## config.mk

```make
export PLATFORM = ihp-sg13g2
export DESIGN_NAME = id_ex_stage
export DESIGN_NICKNAME = d
export VERILOG_FILES = /design/src/rtl/riscv_pipe_pkg.sv /design/src/rtl/load_use_detect.sv /design/src/rtl/id_ex_stage.sv
export SDC_FILE = /design/constraint.sdc
export NUM_CORES = 1
export LEC_CHECK = 0
export BUFFER_PORTS_ARGS = -buffer_cell sg13g2_buf_4
export CAP_MARGIN = 30
export CORE_ASPECT_RATIO = 2
export CORE_UTILIZATION = 43
export DETAILED_ROUTE_END_ITERATION = 6
export HOLD_SLACK_MARGIN = 0.06
export PLACE_DENSITY = 0.81
export SKIP_CTS_REPAIR_TIMING = 1
export SLEW_MARGIN = 20
export SYNTH_ARGS = -nofsm -noshare
export SYNTH_HDL_FRONTEND = slang
export SYNTH_SLANG_ARGS = --single-unit
```

## constraint.sdc

```tcl
create_clock -name clk -period 7.01 [get_ports clk]
set_input_delay 0 -clock clk [delete_from_list [all_inputs] [get_ports clk]]
set_output_delay 0 -clock clk [all_outputs]
set_load 0.05 [all_outputs]
```

## src/rtl/riscv_pipe_pkg.sv

```systemverilog
// Shared pipeline definitions: control bundle layout, ALUOp classes and width defaults.
package riscv_pipe_pkg;

  localparam int DATA_W_DEF = 64;
  localparam int REG_W_DEF  = 5;
  localparam int CTRL_W     = 8;

  typedef enum logic [1:0] {
    ALUOP_ADD   = 2'b00,
    ALUOP_SUB   = 2'b01,
    ALUOP_FUNCT = 2'b10
  } alu_op_e;

  // Field order matches the packed bundle {ALUSrc, MemToReg, RegWrite, MemRead, MemWrite, Branch, ALUOp}
  typedef struct packed {
    logic       alu_src;
    logic       mem_to_reg;
    logic       reg_write;
    logic       mem_read;
    logic       mem_write;
    logic       branch;
    logic [1:0] alu_op;
  } ctrl_t;

endpackage

```

## src/rtl/load_use_detect.sv

```systemverilog
// Combinational load-use hazard detection between the load in EX and the instruction in ID.
module load_use_detect #(
  parameter int REG_W = 5
) (
  input  logic             ex_MemRead,
  input  logic [REG_W-1:0] ex_rd,
  input  logic [REG_W-1:0] id_rs1,
  input  logic [REG_W-1:0] id_rs2,
  input  logic             flush,
  output logic             raw,
  output logic             hazard_stall
);

  // Both sources are compared whatever the format; a load into x0 never creates a dependency.
  assign raw = ex_MemRead && (ex_rd != '0) && ((ex_rd == id_rs1) || (ex_rd == id_rs2));
  assign hazard_stall = raw && !flush;

endmodule

```

## src/rtl/id_ex_stage.sv

```systemverilog
// ID/EX pipeline register with load-use stall, flush bubble injection and a saturating bubble counter.
module id_ex_stage
  import riscv_pipe_pkg::*;
#(
  parameter int DATA_W = DATA_W_DEF,
  parameter int REG_W  = REG_W_DEF,
  parameter int CNT_W  = 16
) (
  input  logic              clk,
  input  logic              reset,
  input  logic              id_ALUSrc,
  input  logic              id_MemToReg,
  input  logic              id_RegWrite,
  input  logic              id_MemRead,
  input  logic              id_MemWrite,
  input  logic              id_Branch,
  input  logic [1:0]        id_ALUOp,
  input  logic [DATA_W-1:0] id_pc,
  input  logic [DATA_W-1:0] id_rs1_data,
  input  logic [DATA_W-1:0] id_rs2_data,
  input  logic [DATA_W-1:0] id_imm,
  input  logic [REG_W-1:0]  id_rs1,
  input  logic [REG_W-1:0]  id_rs2,
  input  logic [REG_W-1:0]  id_rd,
  input  logic [3:0]        id_funct,
  input  logic              flush,
  output logic              ex_ALUSrc,
  output logic              ex_MemToReg,
  output logic              ex_RegWrite,
  output logic              ex_MemRead,
  output logic              ex_MemWrite,
  output logic              ex_Branch,
  output logic [1:0]        ex_ALUOp,
  output logic [DATA_W-1:0] ex_pc,
  output logic [DATA_W-1:0] ex_rs1_data,
  output logic [DATA_W-1:0] ex_rs2_data,
  output logic [DATA_W-1:0] ex_imm,
  output logic [REG_W-1:0]  ex_rs1,
  output logic [REG_W-1:0]  ex_rs2,
  output logic [REG_W-1:0]  ex_rd,
  output logic [3:0]        ex_funct,
  output logic              ex_valid,
  output logic              hazard_stall,
  output logic [CNT_W-1:0]  bubble_count
);

  ctrl_t id_ctrl;
  ctrl_t ex_ctrl;
  logic  raw;
  logic  bubble;

  load_use_detect #(.REG_W(REG_W)) u_load_use_detect (
    .ex_MemRead   (ex_ctrl.mem_read),
    .ex_rd        (ex_rd),
    .id_rs1       (id_rs1),
    .id_rs2       (id_rs2),
    .flush        (flush),
    .raw          (raw),
    .hazard_stall (hazard_stall)
  );

  assign id_ctrl = '{alu_src:    id_ALUSrc,
                     mem_to_reg: id_MemToReg,
                     reg_write:  id_RegWrite,
                     mem_read:   id_MemRead,
                     mem_write:  id_MemWrite,
                     branch:     id_Branch,
                     alu_op:     id_ALUOp};

  // Flush and raw both turn this slot into a bubble; counting it once covers the flush+raw overlap.
  assign bubble = flush || raw;

  always_ff @(posedge clk or posedge reset) begin
    if (reset) begin
      ex_ctrl      <= '0;
      ex_valid     <= 1'b0;
      ex_pc        <= '0;
      ex_rs1_data  <= '0;
      ex_rs2_data  <= '0;
      ex_imm       <= '0;
      ex_rs1       <= '0;
      ex_rs2       <= '0;
      ex_rd        <= '0;
      ex_funct     <= '0;
      bubble_count <= '0;
    end else begin
      ex_ctrl     <= bubble ? '0 : id_ctrl;
      ex_valid    <= !bubble;
      ex_pc       <= id_pc;
      ex_rs1_data <= id_rs1_data;
      ex_rs2_data <= id_rs2_data;
      ex_imm      <= id_imm;
      ex_rs1      <= id_rs1;
      ex_rs2      <= id_rs2;
      ex_rd       <= id_rd;
      ex_funct    <= id_funct;
      if (bubble && (bubble_count != '1))
        bubble_count <= bubble_count + CNT_W'(1);
    end
  end

  assign ex_ALUSrc   = ex_ctrl.alu_src;
  assign ex_MemToReg = ex_ctrl.mem_to_reg;
  assign ex_RegWrite = ex_ctrl.reg_write;
  assign ex_MemRead  = ex_ctrl.mem_read;
  assign ex_MemWrite = ex_ctrl.mem_write;
  assign ex_Branch   = ex_ctrl.branch;
  assign ex_ALUOp    = ex_ctrl.alu_op;

endmodule
```

==> results of run 1 <==
==> metrics by stage <==
step	std cells	power (W)	utilization (%)	hold WS, ns
final	1278	0.00439	84.3	-0.215
after global routing	1278	0.00447	84.3	-0.259
after floorplan	379	0.00266	-	0.0322
after CTS	1064	0.00425	74.5	-0.242
after detailed placement	1014	0.00286	68.7	0.0918
after global placement	1014	0.00285	68.7	0.0916
==> state kept, by name (all words and copies together) (netlist names), 2 cells and up <==
signal        count
ex_rd             5
ex_pc            64
ex_rs1            5
ex_rs2_data      64
bubble_count     16
ex_imm           64
ex_funct          4
ex_ALUOp          2
ex_rs2            5
ex_rs1_data      64
==> cell type report <==
type	count	area, µm²	area share (%)
Sequential cell	300	14700	49.0
Timing Repair Buffer	852	12400	41.3
Clock buffer	49	2030	6.76
Multi-Input combinational cell	73	847	2.83
Inverter	3	18.1	0.0605
Clock inverter	1	10.9	0.0363
==> cell families after synthesis <==
group	Yosys count	synth area share, %
flops	300	94.0
simple gates	45	2.90
xor+xnor	23	2.14
buf+inv	6	0.592
compound gates	4	0.267
mux	1	0.116
==> power by group through the flow <==
stage	clock network (W)	registers, W	logic (W)
floorplan	0	0.00262	0.0000394
global placement	0	0.00242	0.000431
detailed placement	0	0.00242	0.000438
CTS	0.00141	0.00241	0.000442
global route	0.00150	0.00242	0.000554
finish	0.00144	0.00241	0.000537
==> cells in the final DEF, fill, tap and decap left out <==
| master | instances |
|---|---|
| inv_2 | 1 |
| nor2_1 | 2 |
| and4_2 | 1 |
| xnor2_1 | 13 |
| nand3_1 | 9 |
| dfrbpq_1 | 300 |
| nand2_1 | 3 |
| nor3_1 | 2 |
| nand2_2 | 1 |
| and4_1 | 1 |
| buf_8 | 9 |
| nor3_2 | 2 |
| nand2b_1 | 2 |
| o21ai_1 | 2 |
| dlygate4sd3_1 | 214 |
| or4_1 | 2 |
| inv_1 | 2 |
| a21o_1 | 1 |
| buf_1 | 52 |
| xor2_1 | 10 |
| inv_4 | 1 |
| nand4_1 | 6 |
| and3_1 | 1 |
| and2_1 | 13 |
| a22oi_1 | 1 |
| buf_16 | 40 |
| mux2_1 | 1 |
| buf_4 | 586 |
==> routing by layer <==
layer / part of all wire (%) / wire length, µm / vias up
Metal5: 0 / 0 / -
Metal4: 2.4 / 1440 / 0
Metal3: 42 / 25500 / 183
Metal2: 56 / 34100 / 3719
Metal1: - / - / 3295
==> worst paths after layout <==
kind                       slack (ns)  depth (start not counted)             from               to
max in group asynchronous        5.46                          8            reset  ex_rs1_data[10]
max reg2reg                      5.20                          8         ex_rd[3]  bubble_count[3]
min reg2reg                      0.31                          1  bubble_count[7]  bubble_count[7]
min in group asynchronous        0.03                          2            reset  ex_rs2_data[44]
min                             -0.22                          1   id_rs2_data[1]   ex_rs2_data[1]
max                              5.20                          8         ex_rd[3]  bubble_count[3]
==> critical path: stages, from the launching register on <==
cell and delay, ns:
dfrbpq_1 0.21, xor2_1 0.13, nor3_2 0.12, a22oi_1 0.13
o21ai_1 0.30, buf_1 0.20, buf_1 0.23, nand4_1 0.20
xnor2_1 0.15
==> metrics.md, run 1 <==
| Metric | Value |
|---|---|
| Clock power frac | 32.8% |
| Layout Skew | 0.00623 ns |
| Switching share of total power | 19.3% |
| Mean Syn Cell Area | 41.3 µm² |
| Total die area | 51700 µm² |
| Ranking of synthesized cells by area | dfrbpq_1 (94%), xnor2_1 (1.2%), xor2_1 (0.93%) |
| CP Launch Type | flop |
| DRT iter0 DRCs | 480 |
| GR Util All Layers | 12.1% |
| Worst Path Arrival | 1.98 ns |
| Yosys cell types | 24 |
| Metal3 Track Usage GR | 18.4% |
| Count leader, synth | dfrbpq_1 |
| Clock Root Buffer | buf_8 |
| Worst vdd ir | 3140 µV |
| Combinational Power Share | 12.2% |
| Area Overhead vs Synth | 91.7% |
| Period utilization | 25.8% |
| Avg Vias per Cell | 5.63 |
| # Taps | 0 |
| # fillers | 839 |
| P_int | 0.00354 W |
| Initial antenna violation count | 0 |
| Worst-Skew Late Latency | 0.30 ns |
| Wire per inst | 47.7 µm |
| DR vias | 7197 |
| Drt pass-1 iters | 4 |
| Final Hold Viols | 69 |
| Finish-stage setup viols | 0 |
| H-tree depth | 3 |
| Minimum clock period | 1.81 ns |
| Clock transition at path regs | 0.03 ns |
| Max-fanout violation count | 0 |
| Leakage | 782 nW |
| Top cell type's share of synthesized area | 94.0% |
| Slew Viols, Final | 0 |
| GRT Residual Overflow | 0 |
| Dpl hpwl | 38800 µm |
| Vias in the first global route | 6120 |
| Syn nets | 665 |
| Total negative setup slack | 0 ns |
| Clk sink count | 300 |
| Antenna Cells | 0 |
| Worst-margin pin slew | 0.316 ns |
| Port Buffers | 586 |
| WL final | 61000 µm |
| Post-route cell area | 30000 µm² |
| DRC viols | 0 |
| Register area share after synthesis | 94.0% |
| I/O pin cnt | 587 |
| Antenna Violating Nets Remaining | 0 |
| Final nets | 1563 |
| GRT Metal2 Usage | 31.1% |
| GRT busiest layer | Metal2 |
| Most used DFF post-synth | dfrbpq_1 |
| TritonCTS clock tree | done |
| Core area | 35600 µm² |
| Yosys reg bits | 300 |
| Grt Metal4 use | 0.188% |
| Hold Slack | -0.215 ns |
| Most instantiated cells after synthesis | dfrbpq_1 (300), and2_1 (13), xnor2_1 (13) |
| Yosys top cell by area | dfrbpq_1 |
| Req. time, crit path | 7.18 ns |
| Row count | 70 |
| Synthesized area | 15600 µm² |
| Share of cells above drive strength 1 | 50.2% |
| P per Cell Area | 146 nW/µm² |
| Die span in x | 170 µm |
| Hold Crit Class | in2reg |
| RSZ-0062 raised after global routing | false |
| FMAX | 553 MHz |
| Worst-path fanout max | 8 |
| Worst Setup End Kind | flop |
| Post-route setup slack | 5.20 ns |
| Initial Util | 44.0% |
| Dpl cell area | 24400 µm² |
| Flop pwr share | 55.0% |
| Pre-CTS WS | 5.25 ns |
| CTS Buffer Depth | 3 |
| Synth Warn # | 1 |
| Max_cap viols | 0 |
| Largest net degree at the start of global routing | 9 |
| Crit path kind | reg2reg |
| Violated checks | hold timing |
| CTS Buf Count | 47 |
| Status | finished, violations left |
| Slew headroom | 87.4% |
| Global-route wire length before repair | 64700 µm |
| Die H | 305 µm |
| Cells after Synth | 379 |
| Placer Congestion | 0.640 |
| Net Switching | 0.000846 W |
(Power assumes the default switching activity.)
==> run 2: changes to the inputs <==
--- a/config.mk
+++ b/config.mk
@@ -8,10 +8,10 @@
 export BUFFER_PORTS_ARGS = -buffer_cell sg13g2_buf_4
 export CAP_MARGIN = 30
 export CORE_ASPECT_RATIO = 2
-export CORE_UTILIZATION = 43
+export CORE_UTILIZATION = 39
 export DETAILED_ROUTE_END_ITERATION = 6
 export HOLD_SLACK_MARGIN = 0.06
-export PLACE_DENSITY = 0.81
+export PLACE_DENSITY = 0.78
 export SKIP_CTS_REPAIR_TIMING = 1
 export SLEW_MARGIN = 20
 export SYNTH_ARGS = -nofsm -noshare
==> constraint.sdc (replaced) <==
create_clock -name clk -period 1.5 [get_ports clk]
set_input_delay 0 -clock clk [delete_from_list [all_inputs] [get_ports clk]]
set_output_delay 0 -clock clk [all_outputs]
set_load 0.05 [all_outputs]
==> run 2 against run 1 <==
Against the previous run:
- the run still ends with hold timing unresolved
- global-route usage fell by 0.93 points
- clock power rose to 5.0 times the previous value
- clock skew down 0.0018 ns
- sequential power grew to 4.7 times the previous value
- via count fell by 0.89%
- worst hold slack gained 0.042 ns
- register-to-register slack got worse by 5.1 ns
- worst setup slack worse by 5.1 ns
- non-clock buffer count rose by 15
- total power rose to 4.8 times the previous value
==> metrics.md, run 2 (same netlist as run 1, synthesis figures left out) <==
| Metric | Value |
|---|---|
| Minimum clock period | 1.40 ns (was 1.81 ns) |
| Leakage | 1000 nW (was 782 nW) |
| Antenna Cells | 0 (unchanged) |
| Commonest non-fill, non-tap cell in the layout | buf_4 (unchanged) |
| Post-Layout Cell Count | 1293 (was 1278) |
| Max_cap viols | 0 (unchanged) |
| Layout Skew | 0.00438 ns (was 0.00623 ns) |
| Worst-path fanout max | 6 (was 8) |
| Hold EP | ex_pc[29] (was ex_rs2_data[1]) |
| # Taps | 0 (unchanged) |
| Hold Slack | -0.173 ns (was -0.215 ns) |
| Hold Crit Class | in2reg (unchanged) |
| Vias in the first global route | 6084 (was 6120) |
| Crit-path most repeated cell | buf_1 (unchanged) |
| Wire per inst | 45.8 µm (was 47.7 µm) |
| Die H | 318 µm (was 305 µm) |
| CTS Buf Count | 47 (unchanged) |
| Area Overhead vs Synth | 94.0% (was 91.7%) |
| Min-delay src | id_pc[29] (was id_rs2_data[1]) |
| Worst vdd ir | 6050 µV (was 3140 µV) |
| Row count | 74 (was 70) |
| Worst reg2reg startpoint | ex_rd[0] (was ex_rd[3]) |
| Routed Metal2 length | 35300 µm (was 34100 µm) |
| Worst-margin pin slew | 0.284 ns (was 0.316 ns) |
| Clk sink count | 300 (unchanged) |
| Initial Util | 39.6% (was 44.0%) |
| Violated checks | hold timing (unchanged) |
| GR Util All Layers | 11.2% (was 12.1%) |
| DRC viols | 0 (unchanged) |
| Layout Utilization | 76.9% (was 84.3%) |
| CP max stage delay | 0.21 ns (was 0.30 ns) |
| H-tree depth | 3 (unchanged) |
| RSZ-0062 raised after global routing | false (unchanged) |
| Period utilization | 93.5% (was 25.8%) |
| Crit path kind | reg2reg (unchanged) |
| Antenna Violating Nets Remaining | 0 (unchanged) |
| Placer Congestion | 0.606 (was 0.640) |
| Total negative setup slack | 0 ns (unchanged) |
| Final Hold Viols | 67 (was 69) |
| DRT iter0 DRCs | 503 (was 480) |
| DP Cell Count | 1024 (was 1014) |
| GRT Residual Overflow | 0 (unchanged) |
| Clock transition at path regs | 0.02 ns (was 0.03 ns) |
| Die span in x | 177 µm (was 170 µm) |
| Multi-input gate area | 847 µm² (unchanged) |
| Worst Setup End Kind | flop (unchanged) |
| Crit-path cells | xor2_1, nor3_2, a22oi_1, o21ai_1, buf_2, buf_1, buf_1, nand3_1, xnor2_1 (was xor2_1, nor3_2, a22oi_1, o21ai_1, buf_1, buf_1, nand4_1, xnor2_1) |
| Crit-path slowest cell | dfrbpq_1 (was o21ai_1) |
| I/O pin cnt | 587 (unchanged) |
| Hold depth | 1 (unchanged) |
| Total die area | 56200 µm² (was 51700 µm²) |
| FF+latch area | 14700 µm² (unchanged) |
| FMAX | 713 MHz (was 553 MHz) |
| Final nets | 1578 (was 1563) |
| Slew Viols, Final | 0 (unchanged) |
| Drt pass-1 iters | 4 (unchanged) |
| Share of cells above drive strength 1 | 50.1% (was 50.2%) |
| WL Metal3 | 22900 µm (was 25500 µm) |
| TritonCTS clock tree | done (unchanged) |
| Finish-stage setup viols | 0 (unchanged) |
| WL final | 59200 µm (was 61000 µm) |
| Status | finished, violations left (unchanged) |
| Slew headroom | 88.7% (was 87.4%) |
| Worst-Skew Late Latency | 0.26 ns (was 0.30 ns) |
| Commonest non-fill, non-tap cells in the layout | buf_4 (586), dfrbpq_1 (300), dlygate4sd3_1 (216) (was buf_4 (586), dfrbpq_1 (300), dlygate4sd3_1 (214)) |
| CP Launch Type | flop (unchanged) |
| Worst Path Arrival | 1.53 ns (was 1.98 ns) |
| # fillers | 1192 (was 839) |
| Metal4 routed WL | 1050 µm (was 1440 µm) |
| Reg-to-reg slack, setup | 0.1 ns (was 5.20 ns) |
| Clock Root Buffer | buf_16 (was buf_8) |
| Reg2reg end | bubble_count[5] (was bubble_count[3]) |
| Dpl hpwl | 40400 µm (was 38800 µm) |
| P per Cell Area | 692 nW/µm² (was 146 nW/µm²) |
| Core area | 39500 µm² (was 35600 µm²) |
| R2r worst-path depth | 9 (was 8) |
| Req. time, crit path | 1.63 ns (was 7.18 ns) |
| Max-fanout violation count | 0 (unchanged) |
| Top routing layer in use | Metal4 (unchanged) |
| Avg Vias per Cell | 5.52 (was 5.63) |
| DR vias | 7133 (was 7197) |
| Initial antenna violation count | 0 (unchanged) |
| CTS Buffer Depth | 3 (unchanged) |
| Global-route wire length before repair | 64800 µm (was 64700 µm) |
| Largest net degree at the start of global routing | 9 (unchanged) |
| Port Buffers | 586 (unchanged) |
-- run 2: changes by cell type in the layout (fill, tap and decap cells not counted), sizes merged --
| cell | delta |
|---|---|
| dlygate4sd3 | +2 |
| buf | +13 |
-- run 2: layout make-up --
type,instances,share of cell area [%]
Sequential cell,300,48.4
Timing Repair Buffer,867,41.3
Clock buffer,49,7.33
Multi-Input combinational cell,73,2.79
Inverter,3,0.102
Clock inverter,1,0.0359
-- run 2: worst max path at each step --
stage	start	endpoint	slack (ns)
2_1_floorplan	bubble_count[0]	bubble_count[12]	0.18
3_3_place_gp	ex_rd[3]	bubble_count[6]	0.16
3_5_place_dp	ex_rd[3]	bubble_count[6]	0.08
4_1_cts	ex_rd[3]	bubble_count[6]	0.07
5_1_grt	ex_rd[0]	bubble_count[5]	0.02
6_report	ex_rd[0]	bubble_count[5]	0.1
-- run 2: layer usage --
layer / vias up / track usage (%)
Metal2: 3685 / 30.5
Metal3: 114 / 15.6
Metal5: - / 0
Metal4: 0 / 0.0784
Metal1: 3334 / -
-- run 2: critical path: cells and delay by family (launching register included) --
kind	cells	cell delay, ns
XOR/XNOR	2	0.26
buffers and inverters	3	0.32
AO/OA/AOI/OAI	2	0.22
flip-flops	1	0.21
AND/OR/NAND/NOR	2	0.25
-- run 2: stage by stage --
stage | cell area, µm² | power [W] | worst slack [ns]
after floorplan | 15600 | 0.0122 | 0.176
after global placement | 24600 | 0.0133 | 0.157
after CTS | 26800 | 0.0204 | 0.0689
after global routing | 30300 | 0.0214 | 0.0178
after detailed placement | 24600 | 0.0134 | 0.0798
final | 30300 | 0.0210 | 0.0982
-- run 2: power by group --
part           total (W)  internal [W]  switching (W)
registers         0.0113        0.0111       0.000187
clock network    0.00722       0.00476        0.00246
logic            0.00250       0.00119        0.00132
==> run 3: changes to the inputs <==
--- a/config.mk
+++ b/config.mk
@@ -7,7 +7,7 @@
 export LEC_CHECK = 0
 export BUFFER_PORTS_ARGS = -buffer_cell sg13g2_buf_4
 export CAP_MARGIN = 30
-export CORE_ASPECT_RATIO = 2
+export CORE_ASPECT_RATIO = 1.25
 export CORE_UTILIZATION = 39
 export DETAILED_ROUTE_END_ITERATION = 6
 export HOLD_SLACK_MARGIN = 0.06
==> run 3 against run 2 <==
Against the previous run:
- the run still ends with hold timing unresolved
- fmax is 5.7% lower
- die area is 1.4% lower
- non-clock buffer count is 9 lower
- core utilization hardly changed
- routed wire length is 0.97% higher
- sequential cell count stayed put
- total power is 2.4% lower
- largest power group unchanged
- highest routed layer unchanged
==> metrics.md, run 3 (same netlist as run 1, synthesis figures left out) <==
| Metric | Value |
|---|---|
| P per Cell Area | 681 nW/µm² (was 692 nW/µm²) |
| Largest net degree at the start of global routing | 9 (unchanged) |
| Final nets | 1569 (was 1578) |
| Row count | 58 (was 74) |
| CP max stage delay | 0.25 ns (was 0.21 ns) |
| Global-route wire length before repair | 65000 µm (was 64800 µm) |
| FMAX | 673 MHz (was 713 MHz) |
| Clock transition at path regs | 0.03 ns (was 0.02 ns) |
| CP top delay family | XOR/XNOR gates (was buffers and inverters) |
| Hold Crit Class | in2reg (unchanged) |
| DR vias | 7068 (was 7133) |
| Core area | 39100 µm² (was 39500 µm²) |
| Worst-margin pin slew | 0.290 ns (was 0.284 ns) |
| CP Launch Point | ex_rd[0] (unchanged) |
| Total die area | 55400 µm² (was 56200 µm²) |
| Leakage | 992 nW (was 1000 nW) |
| Clock Root Buffer | buf_8 (was buf_16) |
| CP Capture Point | bubble_count[3] (was bubble_count[5]) |
| Layout Utilization | 76.8% (was 76.9%) |
| Post-route setup slack | 0.0131 ns (was 0.0982 ns) |
| Placer Congestion | 0.631 (was 0.606) |
| Dpl hpwl | 39800 µm (was 40400 µm) |
| Reg-to-reg slack, setup | 0.01 ns (was 0.1 ns) |
| Initial antenna violation count | 0 (unchanged) |
| TritonCTS clock tree | done (unchanged) |
| Layout Skew | 0.0118 ns (was 0.00438 ns) |
| Max_cap viols | 0 (unchanged) |
| Period utilization | 99.1% (was 93.5%) |
| Worst path buffer plus inverter count | 2 (was 3) |
| Commonest non-fill, non-tap cell in the layout | buf_4 (unchanged) |
| Avg Vias per Cell | 5.50 (was 5.52) |
| Worst Path Arrival | 1.64 ns (was 1.53 ns) |
| Crit path kind | reg2reg (unchanged) |
| Final Hold Viols | 68 (was 67) |
| Die H | 259 µm (was 318 µm) |
| CTS Buf Count | 47 (unchanged) |
| Vias in the first global route | 6381 (was 6084) |
| WL final | 59800 µm (was 59200 µm) |
| Crit-path most repeated cell | buf_2 (was buf_1) |
| Slew Viols, Final | 0 (unchanged) |
| H-tree depth | 3 (unchanged) |
| CP Launch Type | flop (unchanged) |
| Violated checks | hold timing (unchanged) |
| Drt pass-1 iters | 4 (unchanged) |
| Worst-Skew Late Latency | 0.30 ns (was 0.26 ns) |
| Wire per inst | 46.6 µm (was 45.8 µm) |
| Status | finished, violations left (unchanged) |
| Port Buffers | 586 (unchanged) |
| Clk sink count | 300 (unchanged) |
| Minimum clock period | 1.49 ns (was 1.40 ns) |
| GRT Residual Overflow | 0 (unchanged) |
| Worst vdd ir | 8580 µV (was 6050 µV) |
| Initial Util | 39.9% (was 39.6%) |
| I/O pin cnt | 587 (unchanged) |
| Die span in x | 214 µm (was 177 µm) |
| Worst reg2reg startpoint | ex_rd[0] (unchanged) |
| Max-fanout violation count | 0 (unchanged) |
| Worst-path fanout max | 6 (unchanged) |
| Crit-path cells | xor2_1, nor3_2, a22oi_1, o21ai_1, buf_2, buf_2, nand4_1, xnor2_1 (was xor2_1, nor3_2, a22oi_1, o21ai_1, buf_2, buf_1, buf_1, nand3_1, xnor2_1) |
| Share of cells above drive strength 1 | 50.6% (was 50.1%) |
| Pre-CTS WS | 0.134 ns (was 0.0798 ns) |
| R2r worst-path depth | 8 (was 9) |
| # Taps | 0 (unchanged) |
| WP depth | 8 (was 9) |
| Commonest non-fill, non-tap cells in the layout | buf_4 (587), dfrbpq_1 (300), dlygate4sd3_1 (215) (was buf_4 (586), dfrbpq_1 (300), dlygate4sd3_1 (216)) |
| Crit-path slowest cell | dfrbpq_1 (unchanged) |
| Req. time, crit path | 1.65 ns (was 1.63 ns) |
| Reg2reg end | bubble_count[3] (was bubble_count[5]) |
| Antenna Violating Nets Remaining | 0 (unchanged) |
| DRT iter0 DRCs | 380 (was 503) |
| Slew headroom | 88.4% (was 88.7%) |
| CTS Buffer Depth | 3 (unchanged) |
| Area Overhead vs Synth | 92.4% (was 94.0%) |
| Finish-stage setup viols | 0 (unchanged) |
| DRC viols | 0 (unchanged) |
| Antenna Cells | 0 (unchanged) |
| GR Util All Layers | 11.2% (about the same) |
| Worst Setup End Kind | flop (unchanged) |
| Hold Slack | -0.211 ns (was -0.173 ns) |
## run 3: worst min-delay path by stage
stage,start,end,cells past startpoint
2_1_floorplan,id_funct[0],ex_funct[0],0
3_3_place_gp,id_rs2_data[17],ex_rs2_data[17],1
3_5_place_dp,id_rs2_data[2],ex_rs2_data[2],1
4_1_cts,id_rs1_data[23],ex_rs1_data[23],1
5_1_grt,id_rs2_data[23],ex_rs2_data[23],1
6_report,id_funct[0],ex_funct[0],1
## run 3: power by group
part / switching [W] / internal (W)
clock: 0.00240 / 0.00431
combinational: 0.00133 / 0.00118
sequential: 0.000189 / 0.0111
## run 3: cell type report
type | instances | area [µm²]
clock buffer | 49 | 2030
clock inverter | 1 | 10.9
inverter | 3 | 30.8
fill | 1159 | 9070
multi-input combinational | 73 | 847
sequential | 300 | 14700
timing repair buffer | 858 | 12500
## run 3: per-layer routing
layer,track usage [%],share of wire (%),vias to the layer above,wire length (µm)
Metal3,17.8,43,133,25600
Metal4,0.271,1.8,0,1090
Metal1,-,-,3307,-
Metal2,27.6,55,3628,33100
Metal5,0,0,-,0
## run 3: metrics by stage
step | setup TNS [ns] | cell area (µm²) | power, W | std cells | hold slack (ns)
6_report | 0 | 30100 | 0.0205 | 1284 | -0.211
4_1_cts | 0 | 26600 | 0.0199 | 1069 | -0.240
2_1_floorplan | 0 | 15600 | 0.0122 | 379 | 0.0322
5_1_grt | -0.187 | 30100 | 0.0208 | 1284 | -0.240
3_3_place_gp | 0 | 24500 | 0.0133 | 1019 | 0.0917
3_5_place_dp | 0 | 24500 | 0.0134 | 1019 | 0.0919
